`config.mk`:
```
export PLATFORM = asap7
export DESIGN_NAME = fifo_rd_word_packer
export DESIGN_NICKNAME = d
export VERILOG_FILES = /design/src/rtl/fifo_pkg.sv /design/src/rtl/fifo_word_out_reg.sv /design/src/rtl/fifo_rd_word_packer.sv
export SDC_FILE = /design/constraint.sdc
export NUM_CORES = 1
export LEC_CHECK = 0
export ABC_CLOCK_PERIOD_IN_PS = 380
export BUFFER_PORTS_ARGS = -buffer_cell BUFx4_ASAP7_75t_R
export CORE_MARGIN = 1.2
export CORE_UTILIZATION = 25
export CORNER = TC
export DETAILED_ROUTE_END_ITERATION = 10
export PLACE_DENSITY_LB_ADDON = 0.25
export SYNTH_ARGS = -nofsm -noshare
export SYNTH_HDL_FRONTEND = slang
export SYNTH_HIERARCHICAL = 1
export SYNTH_MINIMUM_KEEP_SIZE = 0
export SYNTH_SLANG_ARGS = --single-unit
```
`constraint.sdc`:
```
# times in ps, capacitances in fF
create_clock -name i_rd_clk -period 380 [get_ports i_rd_clk]
set_input_delay 38 -clock i_rd_clk [delete_from_list [all_inputs] [get_ports i_rd_clk]]
set_output_delay 38 -clock i_rd_clk [all_outputs]
set_load 1 [all_outputs]
```
`src/rtl/fifo_pkg.sv`:
```
// rtl/fifo_pkg.sv - shared FIFO read-side constants, packer FSM states and lane mask helper
package fifo_pkg;

    localparam int FIFO_DATASIZE = 8;
    localparam int FIFO_ADDRSIZE = 4;

    typedef enum logic [1:0] {
        RUN        = 2'd0,
        FLUSH_WAIT = 2'd1,
        FLUSH_EMIT = 2'd2
    } flush_state_e;

    // Low n bits set; callers truncate to their lane count.
    function automatic logic [31:0] lane_mask(input int unsigned n);
        if (n >= 32) begin
            return '1;
        end
        return (32'd1 << n) - 32'd1;
    endfunction

endpackage

```
`src/rtl/fifo_word_out_reg.sv`:
```
// rtl/fifo_word_out_reg.sv - valid/ready output holding register for packed words
module fifo_word_out_reg #(
    parameter int DATA_W = 32,
    parameter int KEEP_W = 4
) (
    input  logic              clk,
    input  logic              rst,
    input  logic              load,
    input  logic [DATA_W-1:0] load_data,
    input  logic [KEEP_W-1:0] load_keep,
    input  logic              ready,
    output logic [DATA_W-1:0] data,
    output logic [KEEP_W-1:0] keep,
    output logic              valid
);

    always_ff @(posedge clk) begin
        if (rst) begin
            data  <= '0;
            keep  <= '0;
            valid <= 1'b0;
        end else if (load) begin
            data  <= load_data;
            keep  <= load_keep;
            valid <= 1'b1;
        end else if (ready) begin
            valid <= 1'b0;
        end
    end

endmodule

```
`src/rtl/fifo_rd_word_packer.sv`:
```
// rtl/fifo_rd_word_packer.sv - drains FIFO bytes and packs them into words with flush support
module fifo_rd_word_packer
    import fifo_pkg::*;
#(
    parameter int                  DATASIZE       = FIFO_DATASIZE,
    parameter int                  BYTES_PER_WORD = 4,
    parameter logic [DATASIZE-1:0] PAD_BYTE       = '0,
    parameter int                  CNT_W          = 16
) (
    input  logic                               i_rd_clk,
    input  logic                               i_rd_rst,
    input  logic                               i_empty,
    output logic                               o_rd_en,
    input  logic [DATASIZE-1:0]                i_rd_data,
    input  logic                               i_flush,
    output logic [DATASIZE*BYTES_PER_WORD-1:0] o_word_data,
    output logic [BYTES_PER_WORD-1:0]          o_word_keep,
    output logic                               o_word_valid,
    input  logic                               i_word_ready,
    output logic                               o_flush_done,
    output logic [CNT_W-1:0]                   o_word_cnt
);

    localparam int BPW = BYTES_PER_WORD;
    localparam int CW  = $clog2(BPW + 1);
    localparam int WW  = DATASIZE * BPW;

    flush_state_e      state_q, state_d;
    logic [CW-1:0]     n_q;
    logic [CW-1:0]     n_eff;
    logic              p_q;
    logic [WW-1:0]     asm_q;
    logic [WW-1:0]     load_data;
    logic [BPW-1:0]    load_keep;
    logic              out_free;
    logic              word_full;
    logic              emit_flush;
    logic              xfer;
    logic              rd_room;
    logic              flush_done_q;
    logic [CNT_W-1:0]  cnt_q;

    // The landing byte counts toward the word, so the last lane bypasses straight
    // into the output register and reads continue without a bubble.
    assign n_eff      = n_q + CW'(p_q);
    assign out_free   = !o_word_valid || i_word_ready;
    assign word_full  = (n_eff == CW'(BPW));
    assign emit_flush = (state_q == FLUSH_EMIT) && (n_q != '0);
    assign xfer       = (word_full || emit_flush) && out_free;
    assign rd_room    = xfer || (n_eff < CW'(BPW));
    assign o_rd_en    = !i_rd_rst && !i_empty && (state_q == RUN) && rd_room;

    always_comb begin
        load_data = '0;
        for (int k = 0; k < BPW; k++) begin
            if (CW'(k) >= n_eff) begin
                load_data[k*DATASIZE +: DATASIZE] = PAD_BYTE;
            end else if (p_q && (CW'(k) == n_q)) begin
                load_data[k*DATASIZE +: DATASIZE] = i_rd_data;
            end else begin
                load_data[k*DATASIZE +: DATASIZE] = asm_q[k*DATASIZE +: DATASIZE];
            end
        end
        load_keep = BPW'(lane_mask(32'(n_eff)));
    end

    always_comb begin
        state_d = state_q;
        case (state_q)
            RUN:        if (i_flush) state_d = FLUSH_WAIT;
            FLUSH_WAIT: if (!p_q && (n_q != CW'(BPW))) state_d = FLUSH_EMIT;
            FLUSH_EMIT: if ((n_q == '0) || xfer) state_d = RUN;
            default:    state_d = RUN;
        endcase
    end

    always_ff @(posedge i_rd_clk) begin
        if (i_rd_rst) begin
            state_q      <= RUN;
            n_q          <= '0;
            p_q          <= 1'b0;
            asm_q        <= '0;
            flush_done_q <= 1'b0;
            cnt_q        <= '0;
        end else begin
            state_q      <= state_d;
            p_q          <= o_rd_en;
            flush_done_q <= (state_q == FLUSH_EMIT) && ((n_q == '0) || xfer);
            if (o_word_valid && i_word_ready) begin
                cnt_q <= cnt_q + CNT_W'(1);
            end
            if (xfer) begin
                n_q <= '0;
            end else if (p_q) begin
                n_q <= n_q + CW'(1);
                for (int k = 0; k < BPW; k++) begin
                    if (CW'(k) == n_q) begin
                        asm_q[k*DATASIZE +: DATASIZE] <= i_rd_data;
                    end
                end
            end
        end
    end

    assign o_flush_done = flush_done_q;
    assign o_word_cnt   = cnt_q;

    fifo_word_out_reg #(
        .DATA_W (WW),
        .KEEP_W (BPW)
    ) u_out_reg (
        .clk       (i_rd_clk),
        .rst       (i_rd_rst),
        .load      (xfer),
        .load_data (load_data),
        .load_keep (load_keep),
        .ready     (i_word_ready),
        .data      (o_word_data),
        .keep      (o_word_keep),
        .valid     (o_word_valid)
    );

endmodule

```
## Word-level counts from Yosys, hierarchy flattened

Index checks and enable logic that the tools add are counted.

- $add $sub $neg: 4
- $lt $le $gt $ge: 5
- Equality and inequality tests: 10
- Shift-type cells: 1
- Muxes and demuxes: 14
- Bitwise logic cells: 1
- Reductions and logical operators: 30

Operator list:

| cell | number |
|---|---|
| 2-to-1 mux 8 bit | 8 |
| adder 16 x 1 -> 16 bit (second input constant) | 1 |
| AND reduction 3 bit | 5 |
| logical AND 1 bit | 12 |
| == test 2 x 3 -> 1 bit (first input constant) | 2 |
| >= comparator 1 x 3 -> 1 bit (first input constant) | 2 |
| >= comparator 2 x 3 -> 1 bit (first input constant) | 2 |
| 2-to-1 mux 2 bit | 3 |
| inequality test 2 bit (second input constant) | 3 |
| one-hot mux 2 bit (3 select lines) | 1 |
| logical NOT 1 bit | 4 |
| logical OR 1 bit | 4 |
| left shift 1 x 3 -> 4 bit (first input constant) | 1 |
| subtractor 4 x 1 -> 4 bit (second input constant) | 1 |
| adder 3 x 1 -> 3 bit | 1 |
| adder 3 x 1 -> 3 bit (second input constant) | 1 |
| == test 1 x 3 -> 1 bit (first input constant) | 1 |
| == test 3 bit (second input constant) | 1 |
| logical NOT 3 bit | 1 |
| < comparator 3 bit (second input constant) | 1 |
| inequality test 3 bit (second input constant) | 1 |
| nonzero test 3 bit | 1 |
| == test 2 x 1 -> 1 bit (second input constant) | 1 |
| == test 2 bit (second input constant) | 1 |
| other kinds (5) | 6 |

- Flip-flop bits (word level): 92
- Bits of input ports: 13
- Output and inout port bits: 55
- Word-level logic and storage cells: 77

## Depth between registers and ports, before layout

Gate-level depths: netlist of the first run.

- Depth in word-level cells: 7
- Mapped depth: 9
- Gate-level depth less buffers: 6

## Cells and area by module

The synthesis of the first run kept the hierarchy.

Modules (own cells, without submodules):

| module | times used | cells each | area an instance (um^2) | sequential area each (um^2) |
|---|---|---|---|---|
| fifo_rd_word_packer | 1 | 337 | 45.154 | 16.038 |
| fifo_word_out_reg | 1 | 196 | 25.355 | 10.789 |

## Worst setup path before layout of the first run

No wires, ideal clock.

- Path type: register -> register
- Start point: reg n_q[0]
- End point: reg u_out_reg.data[0]
- Setup time: 17.9 ps
- Arrival time: 277.6 ps
- Required time: 362.1 ps
- Slack: 84.5 ps
- Cell stages (with the launch flop): 10
- Buffers on the path: 4
- Period minus slack after synthesis: 295.5 ps
- Cells stage by stage: DFFHQNx1 BUFx6f NOR3x2 AO32x2 AO22x1 BUFx2 BUFx12f BUFx6f NOR2x1 OA21x2

- Cells in the longest elaborated chain, start to end: 4
- Elaborated cells on any way between the ends: 11
- Classes of those cells: add/sub (1); order compare (1); eq/ne (1); mux (2); reduce/logical (6)

Ends and longest elaborated chain:

| element | RTL line | RTL |
|---|---|---|
| from (decl) | fifo_rd_word_packer.sv:29 | `logic [CW-1:0] n_q;` |
| from (signal assigned) | fifo_rd_word_packer.sv:95 | `n_q <= n_q + CW'(1);` |
| adder 3 x 1 -> 3 bit or nonzero test 3 bit (tied branches) | fifo_rd_word_packer.sv:45, fifo_rd_word_packer.sv:48 |  |
| == test 3 bit or logical AND 1 bit (tied branches) | fifo_rd_word_packer.sv:47, fifo_rd_word_packer.sv:48 |  |
| logical OR 1 bit (*) | fifo_rd_word_packer.sv:49 | `assign xfer = (word_full \|\| emit_flush) && out_free;` |
| logical AND 1 bit (*) | fifo_rd_word_packer.sv:49 |  |
| via xfer | fifo_rd_word_packer.sv:38 | `logic xfer;` |
| to (signal assigned) | fifo_word_out_reg.sv:23 | `data <= load_data;` |
| to (decl) | fifo_word_out_reg.sv:12 | `output logic [DATA_W-1:0] data,` |

Mark *: on every way through the listed nets, which the timed path passes. The rest lies on a longest branch.
A chain may end at the register's enable or synchronous reset.

## Worst setup path after layout of the first run

- Start point: reg n_q[1]
- End point: out o_rd_en

- Cells in the longest elaborated chain, start to end: 6
- Elaborated cells on any way between the ends: 9
- Classes of those cells: add/sub (1); order compare (1); eq/ne (1); reduce/logical (6)

Ends and longest elaborated chain:

| element | RTL line | RTL |
|---|---|---|
| branches (longest 4 deep; another with adder 3 x 1 -> 3 bit) | -- |  |
| logical OR 1 bit (*) | fifo_rd_word_packer.sv:50 | `assign rd_room = xfer \|\| (n_eff < CW'(BPW));` |
| logical AND 1 bit (*) | fifo_rd_word_packer.sv:51 | `assign o_rd_en = !i_rd_rst && !i_empty && (state_q == RUN) && rd_room;` |
| to (decl) | fifo_rd_word_packer.sv:13 | `output logic o_rd_en,` |

Mark *: on every way between the ends.

==> results.py, run 1 <==
metrics = {
    "detailed_routing": {
        "wl_m4_um": 118,
        "route.m3.wl_um": 620,
        "vias": 4437,
        "m2_length_um": 639,
        "drc": 0,
        "ant_nets": 0,
        "wire_per_inst_um": 2.00,
        "wl_mm": 1.41,
        "drt-pass1-iter-count": 2,
        "vias_per_cell": 6.30,
        "first_iter_violations": 120,
    },
    "timing": {
        "finalSetupViolCount": 0,
        "hold_violations": 0,
        "drv_slew": 0,
        "fmax_mhz": 2760,
        "skew_ps": 5.44,
        "slew_headroom_pct": 49.7,
        "hold_slack_ps": 6.60,
        "worst_pin_slew_ps": 161,
        "min_period_ps": 363,
        "setup-tns-final_ps": 0,
        "grt_setup_unrepaired": "false",
        "fin_crit_sh_pct": 95.4,
    },
    "logic_synthesis": {
        "ys_seq_elements": 92,
        "synth_top_cell_by_area": "DFFHQNx1",
        "syn_area_um2": 70.5,
        "synth_area_per_cell_um2": 0.132,
        "synth_cell_type_count": 34,
        "seq_area_frac_synth_pct": 38.0,
        "synthDominantCellAreaShare_pct": 38.0,
        "ys_warn_count": 33,
        "synth_area_leaders": "DFFHQNx1 38%, OA211x2 7.4%, NOR2x1 6.9%",
        "synth_nets": 546,
        "postSynthCellCount": 533,
    },
    "grt": {
        "grt_pass1_vias": 4153,
        "grt_pass1_wl_mm": 2.19,
        "grt_max_degree": 60,
        "grt_overflow": 0,
        "grt.total_usage_pct": 4.72,
    },
    "critical_path": {
        "required_ps": 342,
        "end_kind": "output port",
        "worstPathMaxFanout": 6,
        "reg2reg_slack_ps": 61,
        "startpoint_type": "register",
        "crit_arrival_ps": 325,
        "r2r.worst_path.cells": 6,
        "r2r_end": "u_out_reg/data[29]",
        "critical_path_class": "register to output port",
        "timing.rr.start": "n_q[0]",
    },
    "clocking": {
        "htreeDepth": 3,
        "cts-root-buf": "BUFx4",
        "cts_buffers": 9,
        "path_clk_slew_ps": 30,
        "tritoncts": "built",
        "clk_latency_ps": 67,
        "hold_buffers": 0,
        "clkSinkCount": 92,
        "cts_buffer_depth": 2,
    },
    "power_and_ir_drop": {
        "ir_drop_mv": 1.66,
        "leakagePower_nw": 82.5,
        "power_uw": 545,
        "power.density_nw_per_um2": 6910,
    },
    "final_layout": {
        "antenna-diode-count": 0,
        "layout_commonest_cell": "DFFHQNx1",
        "layout_common_cells": "89 x DFFHQNx1, 76 x BUFx4, 73 x INVx1, 56 x NOR2x1, 45 x OA211x2",
        "nets": 590,
        "drive_above_1_share_pct": 42.6,
        "utilization_pct": 28.6,
        "syn2layout_area_growth_pct": 12.0,
    },
    "die": {
        "coreArea_um2": 276,
        "die_y_um": 19.2,
        "dieArea_um2": 368,
        "start_util_pct": 25.6,
        "die_w_um": 19.2,
        "rows": 61,
        "ios": 68,
    },
    "outcome": {
        "outcome": "finished, final reports clean",
    },
    "job": {
        "max_cap_viol_count": 0,
    },
    "placed_design": {
        "gp_congestion": 0.526,
        "io_buffers": 67,
        "dp_hpwl_um": 995,
    },
    "hold_path": {
        "min_to": "state_q[1]",
        "hp-class": "input pin to register",
        "holdPathStages": 2,
        "hp-start": "i_rd_rst",
    },
}
## layout make-up
cell class,count,area (um^2)
fillers,1254,197
multi-input cells,320,34.9
flip-flops and latches,92,26.9
repair buffers,79,8.00
well taps,122,3.56
inverters,75,3.40
clock buffers,13,1.84
clock inverters,3,0.379
## registers in the layout, indices dropped and copies added, names as in the netlist
| register | flops |
|---|---|
| u_out_reg/data | 32 |
| state_q | 2 |
| asm_q | 32 |
| o_word_cnt | 16 |
| o_flush_done | 1 |
| u_out_reg/valid | 1 |
| u_out_reg/keep | 4 |
| n_q | 3 |
| p_q | 1 |
## cell families after synthesis
family | share of synthesized area (%)
AO/OA/AOI/OAI | 24.2
XOR/XNOR | 1.14
buffers and inverters | 12.4
flip-flops | 38.0
AND/OR/NAND/NOR | 24.2
## Yosys cell counts, drive strengths merged
cell type	instances
DFFHQN	92
INV	75
NOR2	56
BUF	46
OA211	45
AND2	43
OA21	42
NAND2	39
AOI221	16
AND3	13
OR3	11
AO22	9
OR4	8
AO21	7
AO31	5
OAI21	5
AOI21	4
OR2	4
XNOR2	4
AND4	2
AO32	2
NOR3	2
OR5	2
XOR2	1
## worst max path at each step
stage                      start                  to  slack [ps]
final                     n_q[1]             o_rd_en          17
after CTS                 n_q[1]             o_rd_en         0.6
after global placement    n_q[0]  u_out_reg/data[20]          49
after floorplan           n_q[0]   u_out_reg/data[0]          84
after detailed placement  n_q[0]  u_out_reg/data[20]          44
after global routing      n_q[1]             o_rd_en           4
## layer usage
metal  vias up  track usage (%)
M7           -                0
M6           0                0
M5           2            0.996
M4          34             2.48
M3         171             8.45
M2        2380             11.3
M1        1850                -
## worst max-delay path, cell delays in order (launching register included)
cell and delay, ps:
DFFHQNx2 79, NOR3x2 29, AO32x2 52, AO22x2 39
OA21x2 29, BUFx4 26
## repair_timing
item,CTS,global route
setup endpoints to repair,1,1
setup buffers,0,3
resized for setup,1,2
endpoints found under the hold margin,0,0
## report_power, final
| part | internal, mW | total, mW | switching, mW |
|---|---|---|---|
| registers | 0.290 | 0.294 | 0.00380 |
| clock network | 0.0997 | 0.209 | 0.110 |
| logic | 0.0172 | 0.0417 | 0.0244 |
## stage by stage
stage / instances / area (um^2) / worst slack, ps
after detailed placement: 685 / 76.4 / 44.1
after global placement: 685 / 76.4 / 49.1
final: 704 / 79.0 / 17.5
after CTS: 701 / 78.7 / 0.646
after global routing: 704 / 79.0 / 3.79
after floorplan: 533 / 70.5 / 84.5
Power figures use the tool's default switching activity.
==> run 2, diff against run 1 <==
--- a/config.mk
+++ b/config.mk
@@ -8,7 +8,7 @@
 export ABC_CLOCK_PERIOD_IN_PS = 380
 export BUFFER_PORTS_ARGS = -buffer_cell BUFx4_ASAP7_75t_R
 export CORE_MARGIN = 1.2
-export CORE_UTILIZATION = 25
+export CORE_UTILIZATION = 45
 export CORNER = TC
 export DETAILED_ROUTE_END_ITERATION = 10
 export PLACE_DENSITY_LB_ADDON = 0.25
==> results.py, run 2 (synthesis gave the netlist of run 1 again) <==
metrics = {
    "grt": {
        "grt_pass1_wl_mm": 1.99,
        "grt.total_usage_pct": 6.78,
        "grt_pass1_vias": 4016,
        "grt_max_degree": 38,
        "grt_overflow": 0,
    },
    "detailed_routing": {
        "m2_length_um": 547,
        "first_iter_violations": 111,
        "drt-pass1-iter-count": 6,
        "ant_nets": 0,
        "route.m3.wl_um": 535,
        "wl_m4_um": 109,
        "wire_per_inst_um": 1.83,
        "vias_per_cell": 6.58,
        "drc": 0,
        "wl_mm": 1.22,
        "vias": 4395,
    },
    "timing": {
        "fmax_mhz": 2730,
        "finalSetupViolCount": 0,
        "hold_violations": 0,
        "grt_setup_unrepaired": "false",
        "fin_crit_sh_pct": 96.5,
        "min_period_ps": 367,
        "worst_pin_slew_ps": 139,
        "slew_headroom_pct": 56.7,
        "drv_slew": 0,
        "setup-tns-final_ps": 0,
        "skew_ps": 3.79,
    },
    "outcome": {
        "outcome": "finished, final reports clean",
    },
    "final_layout": {
        "ff_latch_area_um2": 26.9,
        "drive_above_1_share_pct": 42.0,
        "syn2layout_area_growth_pct": 9.68,
        "layout_common_cells": "90 x DFFHQNx1, 76 x BUFx4, 73 x INVx1, 56 x NOR2x1, 45 x OA211x2",
        "antenna-diode-count": 0,
        "multi_input_area_um2": 34.9,
        "layout_commonest_cell": "DFFHQNx1",
        "nets": 587,
        "fillers": 791,
    },
    "die": {
        "coreArea_um2": 152,
        "die_y_um": 14.9,
        "rows": 45,
        "ios": 68,
        "start_util_pct": 46.5,
        "die_w_um": 14.9,
        "dieArea_um2": 223,
    },
    "clocking": {
        "path_clk_slew_ps": 26,
        "cts_buffer_depth": 2,
        "htreeDepth": 3,
        "clkSinkCount": 92,
        "clk_latency_ps": 64,
        "cts-root-buf": "BUFx4",
        "tritoncts": "built",
        "cts_buffers": 9,
        "cts_setup_buffers": 0,
    },
    "job": {
        "max_cap_viol_count": 0,
    },
    "critical_path": {
        "end_kind": "output port",
        "worstPathMaxFanout": 11,
        "required_ps": 342,
        "critical_path_class": "register to output port",
        "crit_arrival_ps": 329,
        "startpoint_type": "register",
    },
    "power_and_ir_drop": {
        "leakagePower_nw": 81.1,
        "power.density_nw_per_um2": 6660,
        "ir_drop_mv": 1.93,
        "power_uw": 515,
    },
    "placed_design": {
        "dp_hpwl_um": 876,
        "gp_congestion": 0.541,
        "io_buffers": 67,
    },
    "hold_path": {
        "hp-class": "input pin to register",
    },
}
[run 2: cell types whose count changed in the layout (fill, tap and decap cells not counted), sizes merged]
cell  before  now
BUF       92   91
INV       78   75
[run 2: final timing paths]
path / start / to / slack, ps / cells after the start
max reg2reg: n_q[0] / u_out_reg/data[22] / 49 / 6
min: i_rd_rst / state_q[1] / 5 / 2
min reg2reg: o_word_cnt[14] / o_word_cnt[14] / 57 / 1
max: n_q[0] / o_rd_en / 13 / 5
[run 2: what timing repair did]
item / in CTS / in global routing
endpoints found under the setup margin: 1 / 0
resized for setup: 2 / 0
hold buffers: 0 / 0
hold endpoints to repair: 0 / 0
[run 2: power by group]
| part | internal, mW | total, mW | switching, mW | leakage, nW |
|---|---|---|---|---|
| clock | 0.0901 | 0.181 | 0.0911 | 2.37 |
| combinational | 0.0161 | 0.0391 | 0.0230 | 58.5 |
| sequential | 0.291 | 0.295 | 0.00408 | 20.3 |
[run 2: area by class of cell]
| class | count | area share, % |
|---|---|---|
| clock buffer | 15 | 2.39 |
| inverter | 75 | 4.39 |
| multi-input combinational | 320 | 45.2 |
| sequential | 92 | 34.7 |
| tap | 90 | 3.39 |
| timing repair buffer | 76 | 9.94 |
[run 2: worst max-delay path: stages, from the launching register on]
cell and delay, ps:
DFFHQNx2 86, NOR3x2 30, AO32x2 53, AO22x2 39, OA21x2 29, BUFx4 26
[run 2: per-layer routing]
layer  track usage [%]  vias to the layer above  part of all wire [%]
M1                   -                     1843                     -
M2                16.4                     2318                    45
M3                12.0                      202                    44
M4                2.67                       32                   8.9
M5                2.13                        0                   2.4
M6                   0                        0                     0
M7                   0                        -                     0
[run 2: stage by stage]
stage	setup slack, ps	hold WS, ps	cells	area (um^2)	util [%]
2_1_floorplan	84.5	54.4	533	70.5	-
6_report	13.3	5.21	668	77.3	51.0
3_5_place_dp	39.3	57.3	653	75.5	49.8
4_1_cts	11.7	4.22	668	77.3	51.0
5_1_grt	0.387	3.24	668	77.3	51.0
3_3_place_gp	46.8	57.5	653	75.5	49.8
